**config.mk**
```make
export PLATFORM = asap7
export DESIGN_NAME = selection_input
export DESIGN_NICKNAME = d
export VERILOG_FILES = /design/src/rtl/selection_input.sv
export SDC_FILE = /design/constraint.sdc
export NUM_CORES = 1
export LEC_CHECK = 0
export BUFFER_PORTS_ARGS = -buffer_cell BUFx2_ASAP7_75t_R
export CORE_MARGIN = 3
export CORE_UTILIZATION = 35
export CORNER = BC
export CTS_CLUSTER_DIAMETER = 15
export DETAILED_ROUTE_END_ITERATION = 10
export SLEW_MARGIN = 10
export SYNTH_ARGS = -nofsm -noshare
export SYNTH_HDL_FRONTEND = slang
export SYNTH_SLANG_ARGS = --single-unit
```
**constraint.sdc**
```tcl
# times in ps, capacitances in fF
create_clock -name clk -period 170 [get_ports clk]
set_input_delay 25.5 -clock clk [delete_from_list [all_inputs] [get_ports clk]]
set_output_delay 25.5 -clock clk [all_outputs]
set_load 2 [all_outputs]
```
**src/rtl/selection_input.sv**
```systemverilog
// selection_input: synchronizes and debounces the eight product buttons and issues
// exactly one one-hot selection pulse per clean key press to the vend state machine.
module selection_input #(
    parameter int DEBOUNCE_CYCLES = 16
) (
    input  logic       clk,
    input  logic       reset,
    input  logic [7:0] buttons,
    input  logic [1:0] state,
    output logic [2:0] product_id,
    output logic [7:0] decoder_out,
    output logic       key_error
);

    localparam logic [1:0] VEND_IDLE = 2'b00;
    localparam logic [7:0] CNT_LAST  = 8'(DEBOUNCE_CYCLES - 1);

    typedef enum logic [1:0] {
        WAIT_RELEASE,
        READY,
        ISSUE,
        LOCKED
    } sel_state_t;

    sel_state_t sel_state;
    sel_state_t sel_next;

    logic [7:0] btn_m;
    logic [7:0] btn_s;
    logic [7:0] stable;
    logic [7:0] cnt [8];
    logic [7:0] armed;
    logic [1:0] fill;

    logic       no_key;
    logic       one_key;
    logic       multi_key;
    logic [2:0] key_index;
    logic       do_issue;
    logic       do_error;

    always_ff @(posedge clk or negedge reset) begin
        if (!reset) begin
            btn_m <= '0;
            btn_s <= '0;
        end else begin
            btn_m <= buttons;
            btn_s <= btn_m;
        end
    end

    always_ff @(posedge clk or negedge reset) begin
        if (!reset) begin
            stable <= '0;
            for (int i = 0; i < 8; i++) begin
                cnt[i] <= '0;
            end
        end else begin
            for (int i = 0; i < 8; i++) begin
                if (btn_s[i] == stable[i]) begin
                    cnt[i] <= '0;
                end else if (cnt[i] == CNT_LAST) begin
                    stable[i] <= btn_s[i];
                    cnt[i]    <= '0;
                end else begin
                    cnt[i] <= cnt[i] + 8'd1;
                end
            end
        end
    end

    // A key is armed once it has been seen released after the sync pipe refilled,
    // so a key held through reset can never be issued.
    always_ff @(posedge clk or negedge reset) begin
        if (!reset) begin
            fill  <= '0;
            armed <= '0;
        end else if (fill != 2'd2) begin
            fill <= fill + 2'd1;
        end else begin
            armed <= armed | ~btn_s;
        end
    end

    always_comb begin
        key_index = '0;
        for (int i = 0; i < 8; i++) begin
            if (stable[i]) begin
                key_index = 3'(i);
            end
        end
    end

    assign no_key    = (stable == 8'd0);
    assign one_key   = !no_key && ((stable & (stable - 8'd1)) == 8'd0);
    assign multi_key = !no_key && !one_key;

    always_ff @(posedge clk or negedge reset) begin
        if (!reset) begin
            sel_state <= WAIT_RELEASE;
        end else begin
            sel_state <= sel_next;
        end
    end

    always_comb begin
        sel_next = sel_state;
        do_issue = 1'b0;
        do_error = 1'b0;
        case (sel_state)
            WAIT_RELEASE: begin
                if (no_key) begin
                    sel_next = READY;
                end
            end
            READY: begin
                if (multi_key) begin
                    do_error = 1'b1;
                    sel_next = WAIT_RELEASE;
                end else if (one_key) begin
                    if (state == VEND_IDLE && (stable & armed) != 8'd0) begin
                        do_issue = 1'b1;
                        sel_next = ISSUE;
                    end else begin
                        sel_next = WAIT_RELEASE;
                    end
                end
            end
            ISSUE: begin
                sel_next = LOCKED;
            end
            LOCKED: begin
                if (state == VEND_IDLE) begin
                    sel_next = WAIT_RELEASE;
                end
            end
            default: begin
                sel_next = WAIT_RELEASE;
            end
        endcase
    end

    always_ff @(posedge clk or negedge reset) begin
        if (!reset) begin
            product_id  <= '0;
            decoder_out <= '0;
            key_error   <= 1'b0;
        end else begin
            key_error   <= do_error;
            decoder_out <= do_issue ? stable : 8'd0;
            if (do_issue) begin
                product_id <= key_index;
            end
        end
    end

endmodule

```
**asap7_excerpts/config.mk**
```make
# Excerpt of asap7/config.mk
# The design's config.mk overrides what is set with ?=.
export DONT_USE_CELLS          = *x1p*_ASAP7* *xp*_ASAP7*
export DONT_USE_CELLS          += SDF* ICG*
export IO_PLACER_H             ?= M4
export IO_PLACER_V             ?= M5
export MIN_ROUTING_LAYER       ?= M2
export MIN_CLK_ROUTING_LAYER   ?= M4
export MAX_ROUTING_LAYER       ?= M7
```
**asap7_excerpts/tech.lef**
```lef
# Excerpt of asap7/lef/asap7_tech_1x_201209.lef
LAYER M1
  TYPE ROUTING ;
  DIRECTION VERTICAL ;
  PITCH 0.036 ;
  WIDTH 0.018 ;
END M1
LAYER M2
  TYPE ROUTING ;
  DIRECTION HORIZONTAL ;
  WIDTH 0.018 ;
  PITCH 0.045 0.036 ;
END M2
LAYER M3
  TYPE ROUTING ;
  DIRECTION VERTICAL ;
  PITCH 0.036 ;
  WIDTH 0.018 ;
END M3
LAYER M4
  TYPE ROUTING ;
  DIRECTION HORIZONTAL ;
  PITCH 0.048 ;
  WIDTH 0.024 ;
END M4
LAYER M5
  TYPE ROUTING ;
  DIRECTION VERTICAL ;
  PITCH 0.048 ;
  WIDTH 0.024 ;
END M5
LAYER M6
  TYPE ROUTING ;
  DIRECTION HORIZONTAL ;
  PITCH 0.064 ;
  WIDTH 0.032 ;
END M6
LAYER M7
  TYPE ROUTING ;
  DIRECTION VERTICAL ;
  PITCH 0.064 ;
  WIDTH 0.032 ;
  TYPE ROUTING ;
  DIRECTION VERTICAL ;
END M7
# Excerpt of asap7/lef/asap7sc7p5t_28_R_1x_220121a.lef
SITE asap7sc7p5t
  CLASS CORE ;
  SIZE 0.054 BY 0.270 ;
END asap7sc7p5t
```
**asap7_excerpts/setRC.tcl**
```tcl
# Excerpt of asap7/setRC.tcl
# kohm/um and fF/um, for estimates until the routed wires are extracted.
set_layer_rc -layer M2 -resistance 4.62311E-02 -capacitance 1.84542E-01
set_layer_rc -layer M3 -resistance 3.63251E-02 -capacitance 1.53955E-01
set_layer_rc -layer M4 -resistance 2.03083E-02 -capacitance 1.89434E-01
set_layer_rc -layer M5 -resistance 1.93005E-02 -capacitance 1.71593E-01
set_layer_rc -layer M6 -resistance 1.18619E-02 -capacitance 1.76146E-01
set_layer_rc -layer M7 -resistance 1.25311E-02 -capacitance 1.47030E-01
set_wire_rc -signal -resistance 3.23151E-02 -capacitance 1.73323E-01
set_wire_rc -clock -resistance 5.13971E-02 -capacitance 1.44549E-01
```
**asap7_excerpts/cells.lib**
```liberty
/* Excerpt of the cell library that the flow read, with its values unchanged. Cells: for some kinds
   of gate, the type with the most instances after synthesis (run 1). Some cells of the worst setup
   path after layout (run 1) are included. Some of that path's arcs have their delay table, with
   only the index points near the path's slews and loads. The other tables are samples, cut to their
   first index points. Units and nominal conditions, the same in each file, are given once. Other
   cells, attributes and tables are omitted. */
/* asap7/lib/NLDM/asap7sc7p5t_AO_RVT_FF_nldm_211120.lib.gz */
library (asap7sc7p5t_AO_RVT_FF_nldm_211120) {
  delay_model : table_lookup;
  capacitive_load_unit (1,ff);
  leakage_power_unit : "1pW";
  time_unit : "1ps";
  voltage_unit : "1V";
  nom_temperature : 0;
  nom_voltage : 0.77;
  operating_conditions (PVT_0P77V_0C) {
    process : 1;
    temperature : 0;
    voltage : 0.77;
  }
  lu_table_template (delay_template_7x7_x1) {
    variable_1 : input_net_transition;
    variable_2 : total_output_net_capacitance;
  }
  cell (AO21x1_ASAP7_75t_R) {
    area : 0.08748;
    pin (Y) {
      direction : output;
      function : "(A1 * A2) + (B)";
      timing () {
        related_pin : "A1";
        timing_sense : positive_unate;
        timing_type : combinational;
        cell_fall (delay_template_7x7_x1) {
          index_1 ("5, 10");
          index_2 ("0.72, 1.44, 2.88");
          values ( \
            "14.2571, 16.4411, 20.2241", \
            "15.7496, 17.9323, 21.7202" \
          );
        }
      }
    }
    pin (A1) {
      direction : input;
      capacitance : 0.620008;
    }
    pin (A2) {
      direction : input;
      capacitance : 0.634173;
    }
    pin (B) {
      direction : input;
      capacitance : 0.634463;
    }
  }
}
/* asap7/lib/NLDM/asap7sc7p5t_INVBUF_RVT_FF_nldm_220122.lib.gz */
library (asap7sc7p5t_INVBUF_RVT_FF_nldm_211120) {
  lu_table_template (delay_template_7x7_x1) {
    variable_1 : input_net_transition;
    variable_2 : total_output_net_capacitance;
  }
  cell (BUFx6f_ASAP7_75t_R) {
    area : 0.1458;
    pin (Y) {
      direction : output;
      function : "A";
      timing () {
        related_pin : "A";
        timing_sense : positive_unate;
        timing_type : combinational;
        cell_fall (delay_template_7x7_x1) {
          index_1 ("10, 20");
          index_2 ("2.88, 5.76, 11.52");
          values ( \
            "13.3651, 14.9841, 17.745", \
            "16.4406, 18.0847, 20.795" \
          );
        }
      }
    }
    pin (A) {
      direction : input;
      capacitance : 1.33316;
    }
  }
  cell (INVx1_ASAP7_75t_R) {
    area : 0.04374;
    leakage_power () {
      value : 32.6162;
    }
    pin (Y) {
      direction : output;
      function : "!A";
    }
    pin (A) {
      direction : input;
      capacitance : 0.683716;
    }
  }
}
/* asap7/lib/NLDM/asap7sc7p5t_SIMPLE_RVT_FF_nldm_211120.lib.gz */
library (asap7sc7p5t_SIMPLE_RVT_FF_nldm_250407) {
  lu_table_template (delay_template_7x7) {
    variable_1 : input_net_transition;
    variable_2 : total_output_net_capacitance;
  }
  cell (AND3x1_ASAP7_75t_R) {
    area : 0.08748;
    cell_leakage_power : 64.4823;
    leakage_power () {
      value : 64.4823;
    }
    pin (Y) {
      direction : output;
      function : "(A * B * C)";
    }
    pin (A) {
      direction : input;
      capacitance : 0.653322;
    }
    pin (B) {
      direction : input;
      capacitance : 0.612447;
    }
    pin (C) {
      direction : input;
      capacitance : 0.645417;
    }
  }
  cell (AND3x4_ASAP7_75t_R) {
    area : 0.20412;
    pin (Y) {
      direction : output;
      function : "(A * B * C)";
      timing () {
        related_pin : "A";
        timing_sense : positive_unate;
        timing_type : combinational;
        cell_rise (delay_template_7x7) {
          index_1 ("5, 10, 20");
          index_2 ("2.88, 5.76");
          values ( \
            "18.9065, 21.8589", \
            "20.2761, 23.2272", \
            "23.0439, 25.983" \
          );
        }
      }
    }
    pin (A) {
      direction : input;
      capacitance : 1.08526;
    }
    pin (B) {
      direction : input;
      capacitance : 1.04071;
    }
    pin (C) {
      direction : input;
      capacitance : 1.07619;
    }
  }
  cell (NAND2x1_ASAP7_75t_R) {
    area : 0.08748;
    cell_leakage_power : 73.0228;
    leakage_power () {
      value : 73.0228;
    }
    pin (Y) {
      direction : output;
      function : "(!A) + (!B)";
      timing () {
        related_pin : "B";
        timing_sense : negative_unate;
        timing_type : combinational;
        cell_rise (delay_template_7x7) {
          index_1 ("10, 20, 40");
          index_2 ("0.72, 1.44");
          values ( \
            "7.80387, 9.91639", \
            "10.0462, 12.84", \
            "13.3297, 16.99" \
          );
        }
      }
    }
    pin (A) {
      direction : input;
      capacitance : 1.07898;
    }
    pin (B) {
      direction : input;
      capacitance : 1.08055;
    }
  }
  cell (OR3x2_ASAP7_75t_R) {
    area : 0.10206;
    pin (Y) {
      direction : output;
      function : "(A) + (B) + (C)";
      timing () {
        related_pin : "C";
        timing_sense : positive_unate;
        timing_type : combinational;
        cell_fall (delay_template_7x7) {
          index_1 ("5, 10");
          index_2 ("1.44, 2.88");
          values ( \
            "24.4282, 27.352", \
            "25.3237, 28.2422" \
          );
        }
      }
    }
    pin (A) {
      direction : input;
      capacitance : 0.654571;
    }
    pin (B) {
      direction : input;
      capacitance : 0.613134;
    }
    pin (C) {
      direction : input;
      capacitance : 0.643408;
    }
  }
  cell (XOR2x2_ASAP7_75t_R) {
    area : 0.16038;
    cell_leakage_power : 157.72;
    leakage_power () {
      value : 157.72;
    }
    pin (Y) {
      direction : output;
      function : "(A * !B) + (!A * B)";
    }
    pin (A) {
      direction : input;
      capacitance : 0.995826;
    }
    pin (B) {
      direction : input;
      capacitance : 1.08174;
    }
  }
}
/* asap7/lib/NLDM/asap7sc7p5t_SEQ_RVT_FF_nldm_220123.lib */
library (asap7sc7p5t_SEQ_RVT_FF_nldm_220123) {
  lu_table_template (delay_template_7x7) {
    variable_1 : input_net_transition;
    variable_2 : total_output_net_capacitance;
  }
  power_lut_template (passive_power_template_7x1) {
    variable_1 : input_transition_time;
  }
  cell (DFFASRHQNx1_ASAP7_75t_R) {
    area : 0.37908;
    leakage_power () {
      value : 190.671;
    }
    pin (QN) {
      direction : output;
      function : "IQN";
      timing () {
        related_pin : "CLK";
        timing_sense : non_unate;
        timing_type : rising_edge;
        cell_rise (delay_template_7x7) {
          index_1 ("20, 40");
          index_2 ("2.88, 5.76");
          values ( \
            "50.5411, 60.2201", \
            "54.4694, 64.1477" \
          );
        }
      }
    }
    pin (CLK) {
      direction : input;
      capacitance : 0.503152;
      internal_power () {
        when : "(!D * !RESETN * !SETN * !QN)";
        rise_power (passive_power_template_7x1) {
          index_1 ("5, 10");
          values ( \
            "0.3345, 0.32966" \
          );
        }
      }
    }
    pin (D) {
      direction : input;
      capacitance : 0.623429;
    }
    pin (RESETN) {
      direction : input;
      capacitance : 0.802909;
    }
    pin (SETN) {
      direction : input;
      capacitance : 1.16446;
    }
    ff (IQN,IQNN) {
      clear : "!SETN";
      clocked_on : "CLK";
      next_state : "!D";
      preset : "!RESETN";
    }
  }
}
```
Use of the excerpt's cells after synthesis (run 1)
cells by type
  cell type                      number  area of all instances (sq um)
  DFFASRHQNx1                    112     42.457
  INVx1                          52      2.274
  AND3x1                         42      3.674
  NAND2x1                        37      3.237
  XOR2x2                         26      4.170
  AO21x1                         13      1.137
  BUFx6f                         6       0.875
  AND3x4                         1       0.204
  OR3x2                          1       0.102
  types not in the excerpt (18)  140     13.822
  total                          430     71.952

Slew, load and delay along the final worst setup path (run 1)
Extracted parasitics: loads include the wires, and delays are computed at the effective capacitance, not at the whole load.

start of the path
  path type = register -> register
  launch clock arrival = 50.6 ps

arc by arc
  cell type    pins     edges       wire delay to the input (ps)  slew at the input (ps)  fanout  output load (fF)  arc delay (ps)  output arrival (ps)
  DFFASRHQNx1  CLK->QN  rise->rise  0.0                           23.0                    5       3.77              54.0            104.5
  BUFx3        A->Y     rise->rise  0.3                           33.3                    2       1.86              18.7            123.5
  AND3x4       A->Y     rise->rise  0.1                           7.9                     3       3.93              20.6            144.3
  NAND2x2      B->Y     rise->fall  0.5                           12.4                    2       1.50              6.7             151.5
  OR3x2        C->Y     fall->fall  0.1                           8.0                     2       1.42              24.9            176.5
  AO21x1       A1->Y    fall->fall  0.0                           9.9                     2       2.13              19.6            196.2
  BUFx6f       A->Y     fall->fall  0.1                           14.2                    8       8.89              17.4            213.8
  NAND2x1      B->Y     fall->rise  0.5                           11.9                    1       0.68              8.1             222.4
  OA21x2       B->Y     rise->rise  0.0                           12.8                    1       0.68              16.3            238.7

end of the path
  arrival time = 238.7 ps
  required time = 207.7 ps
  setup slack = -31.0 ps

==> results of run 1 <==
==> stage by stage <==
step | hold slack (ps) | area [sq um] | std cells | power (uW) | TNS (ps)
after floorplan | 8.60 | 77.2 | 541 | 796 | -471
after global placement | 26.6 | 88.0 | 741 | 860 | -316
after detailed placement | 26.7 | 88.0 | 741 | 863 | -352
after CTS | 2.23 | 92.9 | 797 | 1430 | -379
after global routing | 3.38 | 93.5 | 803 | 1470 | -505
final | 5.10 | 93.5 | 803 | 1420 | -401
==> worst max-delay path: stages (launching register included) <==
cell and delay (ps):
DFFASRHQNx1 54, BUFx3 19, AND3x4 21, NAND2x2 7, OR3x2 25, AO21x1 20, BUFx6f 17, NAND2x1 8
OA21x2 16
==> layout make-up <==
cell class                 instances  area, sq um
sequential                       112         42.5
multi-input combinational        256         26.3
tap                              104         3.03
timing repair buffer             151         12.7
inverter                          52         2.27
clock inverter                     5        0.467
fill                            1020          107
tie                              112         4.90
clock buffer                      11         1.33
==> metal layers <==
layer	GRT usage	up-vias	wire length, microns
M1	-	1807	-
M7	0	-	0
M5	0.00884	0	24
M4	0.0160	16	92
M2	0.0808	2607	490
M3	0.0739	149	613
M6	0	0	0
==> Yosys cell counts <==
master and number:
OR3x1 24, NAND3x1 1, OA211x2 2, AND3x4 1, NOR2x1 17, OAI21x1 10
XOR2x2 26, DFFASRHQNx1 112, AND3x1 42, BUFx12f 1, AOI22x1 1, NAND2x1 37
BUFx6f 6, AOI21x1 1, OA22x2 4, AND2x2 27, TIEHIx1 1, OR2x2 16
OA21x2 11, AO21x1 13, NOR3x1 2, MAJx2 1, INVx1 52, AND4x1 18
OR3x2 1, BUFx4f 2, OR5x1 1
==> timing repair <==
item / in CTS / in global routing
gates resized for setup: 1 / 1
pin swaps: 13 / 15
hold buffers: 29 / 0
setup buffers: 11 / 7
endpoints found under the setup margin: 21 / 24
endpoints found under the hold margin: 57 / 0
==> power breakdown <==
group          switching [uW]  internal (uW)
sequential               16.7            663
clock                     338            216
combinational            92.7           94.2
==> flip-flops by register name (all words and copies together), names as in the netlist <==
| register | flops |
|---|---|
| fill | 2 |
| cnt | 64 |
| armed | 8 |
| sel_state | 2 |
| decoder_out | 8 |
| btn_s | 8 |
| stable | 8 |
| btn_m | 8 |
| product_id | 3 |
| key_error | 1 |
==> worst paths after layout <==
path                       slack [ps]  cells past startpoint  startpoint        endpoint
max in group asynchronous         127                      4       reset  decoder_out[7]
setup / recovery                  -31                      8   stable[6]   product_id[1]
hold / removal                      5                      4    state[1]    sel_state[0]
hold reg to reg                    29                      1    btn_m[5]        btn_s[5]
min in group asynchronous          12                      4       reset        btn_m[4]
setup reg to reg                  -31                      8   stable[6]   product_id[1]
==> cell families after synthesis <==
kind of cell / count (synthesis)
simple gates: 187
flops: 112
buf+inv: 61
compound gates: 42
xor+xnor: 26
fa+ha+maj: 1
other cells: 1
==> flow_summary.json, run 1 <==
{
  "fin_util": 0.465,
  "num_vias": 4579,
  "critPathArrivalTime_ps": 239,
  "nNetsFinal": 706,
  "violations": "negative setup slack",
  "track_usage": 0.0368,
  "area_delta_synth_final_pct": 29.9,
  "grt_start_max_net_pins": 24,
  "clock-sinks": 112,
  "final_cell_mix": "DFFASRHQNx1 (112), TIEHIx1 (112), BUFx3 (95)",
  "slew_headroom": 0.821,
  "hp-class": "in2reg",
  "finalMaxSlewViolations": 0,
  "drive_gt1_frac": 0.379,
  "crit_type": "reg2reg",
  "die-area_sq_um": 414,
  "die_h_microns": 20.3,
  "htree_levels": 3,
  "synth_cells": 430,
  "cts_tree": "built",
  "crit_required_ps": 208,
  "synth_compound_area_frac": 0.0626,
  "syn_area_sq_um": 72.0,
  "worst_pin_slew_ps": 57.3,
  "core-area_sq_um": 201,
  "endpoint_kind": "flip-flop",
  "globalplace.congestion": 0.538,
  "synth_top_area_frac": 0.590,
  "fin_crit_sh": 1.18,
  "synth-seq-area-share": 0.590,
  "viasPerCell": 5.70,
  "pin_count": 24,
  "clkTransAtPathRegs_ps": 23,
  "rsz0062_at_grt": "true",
  "yosysTopAreaCell": "DFFASRHQNx1",
  "antenna_left": 0,
  "grt-ovfl-total": 0,
  "drc": 0,
  "synth_comb_area_leader": "simple AND/OR/NAND/NOR gates",
  "synthAdderAreaFrac": 0.00182,
  "clock_path_buffers": 2,
  "setup_viol": 20,
  "post_drt_wl_per_cell_microns": 1.52,
  "initial_core_util": 0.358,
  "grt_pass1_vias": 4364,
  "grt_pass1_wl_mm": 2.04,
  "drt_wl_total_mm": 1.22,
  "synthSimpleGateAreaFrac": 0.236,
  "leakagePower_uw": 0.0510,
  "fin_crit_ps": 201,
  "drt_iter0_drc": 119,
  "drt-pass1-iter-count": 3,
  "clkLatencyLatePin_ps": 52,
  "die-width_microns": 20.3,
  "drv_cap": 0,
  "clock.fmax_ghz": 4.97,
  "ys_seq_elements": 112,
  "run_status": "finished, violations left",
  "crit_fanout": 8,
  "ctsRootBufferMaster": "BUFx4",
  "worstSetupStartpointType": "flip-flop",
  "n_antenna_cell": 0,
  "io_buffer_count": 23,
  "skew_ps": 4.34,
  "rows": 52,
  "ir_drop_mv": 4.76,
  "dp_hpwl_microns": 911,
  "worst_slack_ps": -31.0,
  "synth_area_leaders": "DFFASRHQNx1 (59%), XOR2x2 (5.8%), AND3x1 (5.1%), NAND2x1 (4.5%), AND2x2 (3.3%)",
  "synth.distinct_cells": 27,
  "numCtsBuffers": 9,
  "hold_viol_final": 0,
  "place_ws_ps": -28.7,
  "synth_area_per_cell_sq_um": 0.167,
  "synthXorXnorAreaFrac": 0.0580,
  "yosys_warnings": 1,
  "power_density_nw_per_um2": 15200
}
Power figures use the tool's default switching activity.
==> run 2, diff against run 1 <==
==> constraint.sdc (replaced) <==
# times in ps, capacitances in fF
create_clock -name clk -period 189 [get_ports clk]
set_input_delay 28.35 -clock clk [delete_from_list [all_inputs] [get_ports clk]]
set_output_delay 28.35 -clock clk [all_outputs]
set_load 2 [all_outputs]
==> flow_summary.json, run 2 (synthesis results as in run 1) <==
{
  "dp_hpwl_microns": 870,
  "globalplace.congestion": 0.529,
  "whs_ps": 6.43,
  "rows": 52,
  "use_m4": 0.00845,
  "drt_iter0_drc": 62,
  "grt_pass1_vias": 4279,
  "nFillCells": 993,
  "nNetsFinal": 676,
  "die-width_microns": 20.3,
  "skew_ps": 3.95,
  "r2r_start": "stable[2]",
  "finalMaxSlewViolations": 0,
  "grt_start_max_net_pins": 27,
  "clock_path_buffers": 2,
  "post_drt_wl_per_cell_microns": 1.52,
  "run_status": "finished, violations left",
  "hold_viol_final": 0,
  "dp_cells": 727,
  "crit_fanout": 8,
  "fin_crit_ps": 194,
  "grtUsagem3": 0.0687,
  "grt_busiest_layer": "M2",
  "drive_gt1_frac": 0.341,
  "crit_required_ps": 226,
  "endpoint_kind": "flip-flop",
  "critPathArrivalTime_ps": 231,
  "rsz0062_at_grt": "true",
  "die-area_sq_um": 414,
  "n_antenna_cell": 0,
  "ctsRootBufferMaster": "BUFx4",
  "core-area_sq_um": 201,
  "numCtsBuffers": 9,
  "clkLatencyLatePin_ps": 51,
  "worst_pin_slew_ps": 62.8,
  "power_density_nw_per_um2": 14300,
  "clkTransAtPathRegs_ps": 22,
  "die_h_microns": 20.3,
  "clock-sinks": 112,
  "r2r-end": "product_id[0]",
  "finalNonFillerCells": 773,
  "pin_count": 24,
  "ir_drop_mv": 3.65,
  "violations": "negative setup slack",
  "io_buffer_count": 23,
  "drc": 0,
  "num_vias": 4431,
  "initial_core_util": 0.358,
  "track_usage": 0.0358,
  "drt-pass1-iter-count": 4,
  "viasPerCell": 5.73,
  "drv_cap": 0,
  "final_cell_mix": "DFFASRHQNx1 (112), TIEHIx1 (112), BUFx3 (66)",
  "slew_headroom": 0.804,
  "clock.fmax_ghz": 5.16,
  "largest_reg_flops": 64,
  "worstSetupStartpointType": "flip-flop",
  "grt_pass1_wl_mm": 1.99,
  "grt-ovfl-total": 0,
  "leakagePower_uw": 0.0474,
  "rrSetupSlack_ps": -5,
  "antenna_left": 0,
  "htree_levels": 3,
  "setup_viol": 12,
  "worst_slack_ps": -4.96,
  "cts_tree": "built",
  "area_delta_synth_final_pct": 25.9,
  "top_register": "cnt",
  "hp-class": "in2async",
  "worstRegToRegCells": 6,
  "fin_crit_sh": 1.03,
  "grt.m2_usage": 0.0827,
  "crit_type": "reg2reg",
  "drt_wl_total_mm": 1.18
}
run 2: worst max path at each step:
stage / endpoint / slack [ps] / from / cells after the start
2_1_floorplan: cnt[15] / -8 / cnt[8] / 6
3_3_place_gp: decoder_out[0] / -10 / stable[2] / 6
3_5_place_dp: decoder_out[7] / -11 / stable[2] / 6
4_1_cts: product_id[0] / -5 / stable[2] / 6
5_1_grt: decoder_out[4] / -10 / stable[2] / 6
6_report: product_id[0] / -5 / stable[2] / 6
run 2: cell type report:
| type | count | area (sq um) | area share |
|---|---|---|---|
| inverters | 52 | 2.27 | 0.0251 |
| well taps | 104 | 3.03 | 0.0335 |
| clock buffers | 15 | 1.88 | 0.0208 |
| tie cells | 112 | 4.90 | 0.0541 |
| multi-input cells | 256 | 25.9 | 0.286 |
| flip-flops and latches | 112 | 42.5 | 0.469 |
| clock inverters | 1 | 0.0729 | 0.000805 |
| repair buffers | 121 | 10.1 | 0.111 |
run 2: repair_timing:
item                       4_1_cts  5_1_grt
setup endpoints to repair       13       13
hold buffers                    28        0
hold endpoints to repair        28        0
setup buffers                    1        1
resized for setup                6        0
pin swaps                        1        2
run 2: critical path, stage by stage (launching register included):
cell and delay (ps):
DFFASRHQNx1 58, OA22x2 23, AND4x1 13, OR5x1 28, AO21x2 30, NAND2x1 11
OA21x2 17
run 2: through the flow:
| stage | utilization | area [sq um] | TNS (ps) | setup WS, ps | total power [uW] |
|---|---|---|---|---|---|
| floorplan | - | 76.8 | -70.4 | -8.29 | 716 |
| global placement | 0.429 | 86.2 | -95.6 | -10.2 | 770 |
| detailed placement | 0.429 | 86.2 | -110 | -11.2 | 773 |
| CTS | 0.450 | 90.5 | -44.7 | -4.51 | 1310 |
| global route | 0.451 | 90.6 | -116 | -10.2 | 1340 |
| finish | 0.451 | 90.6 | -50.8 | -4.96 | 1300 |
run 2: per-layer routing:
layer	share of wire	routed length, microns
M2	0.42	499
M3	0.48	570
M4	0.059	70
M5	0.031	37
M6	0	0
M7	0	0
run 2: power by group:
part | leakage, uW | switching [uW] | internal, uW
registers | 0.0120 | 15.8 | 596
logic | 0.0338 | 79.8 | 74.3
clock network | 0.00158 | 280 | 249
total | 0.0474 | 376 | 920
==> run 3, diff against run 2 <==
--- a/config.mk
+++ b/config.mk
@@ -11,6 +11,7 @@
 export CORNER = BC
 export CTS_CLUSTER_DIAMETER = 15
 export DETAILED_ROUTE_END_ITERATION = 10
+export RECOVER_POWER = 25
 export SLEW_MARGIN = 10
 export SYNTH_ARGS = -nofsm -noshare
 export SYNTH_HDL_FRONTEND = slang
==> flow_summary.json, run 3 (synthesis results as in run 1) <==
{
  "run_status": "finished, violations left",
  "violations": "negative setup slack",
  "num_vias": 4438,
  "n_antenna_cell": 0,
  "critPathArrivalTime_ps": 231,
  "nNetsFinal": 676,
  "drv_cap": 0,
  "crit_required_ps": 226,
  "hold_viol_final": 0,
  "pin_count": 24,
  "dp_hpwl_microns": 870,
  "finalMaxSlewViolations": 0,
  "antenna_left": 0,
  "endpoint_kind": "flip-flop",
  "drt-pass1-iter-count": 4,
  "htree_levels": 3,
  "drc": 0,
  "viasPerCell": 5.74,
  "clock_path_buffers": 2,
  "top_register": "cnt",
  "grt_start_max_net_pins": 27,
  "area_delta_synth_final_pct": 25.7,
  "track_usage": 0.0358,
  "worst_slack_ps": -5.07,
  "globalplace.congestion": 0.529,
  "grt_pass1_wl_mm": 1.99,
  "worstSetupStartpointType": "flip-flop",
  "rsz0062_at_grt": "true",
  "leakagePower_uw": 0.0472,
  "cts_tree": "built",
  "worst_pin_slew_ps": 88.0,
  "io_buffer_count": 23,
  "skew_ps": 3.95,
  "grt_pass1_vias": 4279,
  "core-area_sq_um": 201,
  "drt_wl_total_mm": 1.18,
  "final_area_sq_um": 90.5,
  "drt_iter0_drc": 74,
  "die-width_microns": 20.3,
  "numCtsBuffers": 9,
  "final_cell_mix": "DFFASRHQNx1 (112), TIEHIx1 (112), BUFx3 (63)",
  "die_h_microns": 20.3,
  "clkLatencyLatePin_ps": 51,
  "die-area_sq_um": 414,
  "clock-sinks": 112,
  "ctsRootBufferMaster": "BUFx4",
  "fin_crit_ps": 194,
  "nFillCells": 995,
  "hp-class": "in2reg",
  "largest_reg_flops": 64,
  "fin_crit_sh": 1.03,
  "dpl-instance-area_sq_um": 86.2,
  "post_drt_wl_per_cell_microns": 1.52,
  "power_density_nw_per_um2": 14300,
  "initial_core_util": 0.358,
  "finalPower_uw": 1300,
  "clock.fmax_ghz": 5.15,
  "rows": 52,
  "crit_fanout": 8,
  "setup_viol": 12,
  "grt-ovfl-total": 0,
  "drive_gt1_frac": 0.341,
  "slew_headroom": 0.725,
  "crit_type": "reg2reg",
  "clkTransAtPathRegs_ps": 23,
  "ir_drop_mv": 3.68
}
-- run 3: cell count changes in the layout (fill, tap and decap cells not counted) --
cell	before	now
BUFx2	53	57
BUFx6f	4	3
BUFx3	66	63
-- run 3: per-stage QoR --
| stage | cells | hold slack (ps) | util | worst slack, ps | setup TNS [ps] |
|---|---|---|---|---|---|
| 2_1_floorplan | 541 | 11.4 | - | -8.29 | -70.4 |
| 3_3_place_gp | 727 | 29.6 | 0.429 | -10.2 | -95.6 |
| 3_5_place_dp | 727 | 29.6 | 0.429 | -11.2 | -110 |
| 4_1_cts | 772 | 5.74 | 0.450 | -4.51 | -44.7 |
| 5_1_grt | 773 | 5.85 | 0.450 | -10.2 | -116 |
| 6_report | 773 | 7.86 | 0.450 | -5.07 | -52.3 |
-- run 3: layout make-up --
class,count,area (sq um),share of cell area
Sequential cell,112,42.5,0.469
Multi-Input combinational cell,256,25.9,0.286
Timing Repair Buffer,121,9.96,0.110
Tie cell,112,4.90,0.0542
Tap cell,104,3.03,0.0335
Inverter,52,2.27,0.0251
Clock buffer,15,1.88,0.0208
Clock inverter,1,0.0729,0.000806
-- run 3: final timing paths --
check                           from       endpoint  slack, ps  cells after the start
hold reg to reg             btn_m[1]       btn_s[1]         29                      1
hold / removal              state[1]   sel_state[0]          8                      4
setup reg to reg           stable[1]  product_id[0]         -5                      6
max in group asynchronous      reset        cnt[10]        145                      3
setup / recovery           stable[1]  product_id[0]         -5                      6
min in group asynchronous      reset       btn_m[7]         15                      3
-- run 3: routing by layer --
layer / routed length (microns) / track usage / vias to the layer above / part of all wire
M1: - / - / 1747 / -
M2: 498 / 0.0827 / 2517 / 0.42
M3: 567 / 0.0687 / 154 / 0.48
M4: 73 / 0.00845 / 20 / 0.062
M5: 37 / 0.0152 / 0 / 0.031
M6: 0 / 0 / 0 / 0
M7: 0 / 0 / - / 0
-- run 3: power by group --
part / leakage, uW / internal (uW) / switching [uW]
registers: 0.0120 / 596 / 15.8
logic: 0.0336 / 73.2 / 79.6
clock network: 0.00158 / 249 / 281
total: 0.0472 / 919 / 377
-- run 3: what timing repair did --
action,CTS,global route
endpoints found under the hold margin,28,0
setup buffers,1,1
hold buffers,28,0
pin swaps,1,2
gates cloned,0,0
endpoints found under the setup margin,13,13
gates resized for setup,6,0
-- run 3: worst max-delay path, cell delays in order, from the launching register on --
cell and delay (ps):
DFFASRHQNx1 59, OA22x2 23, AND4x1 12, OR5x1 28
AO21x2 30, NAND2x1 11, OA21x2 17
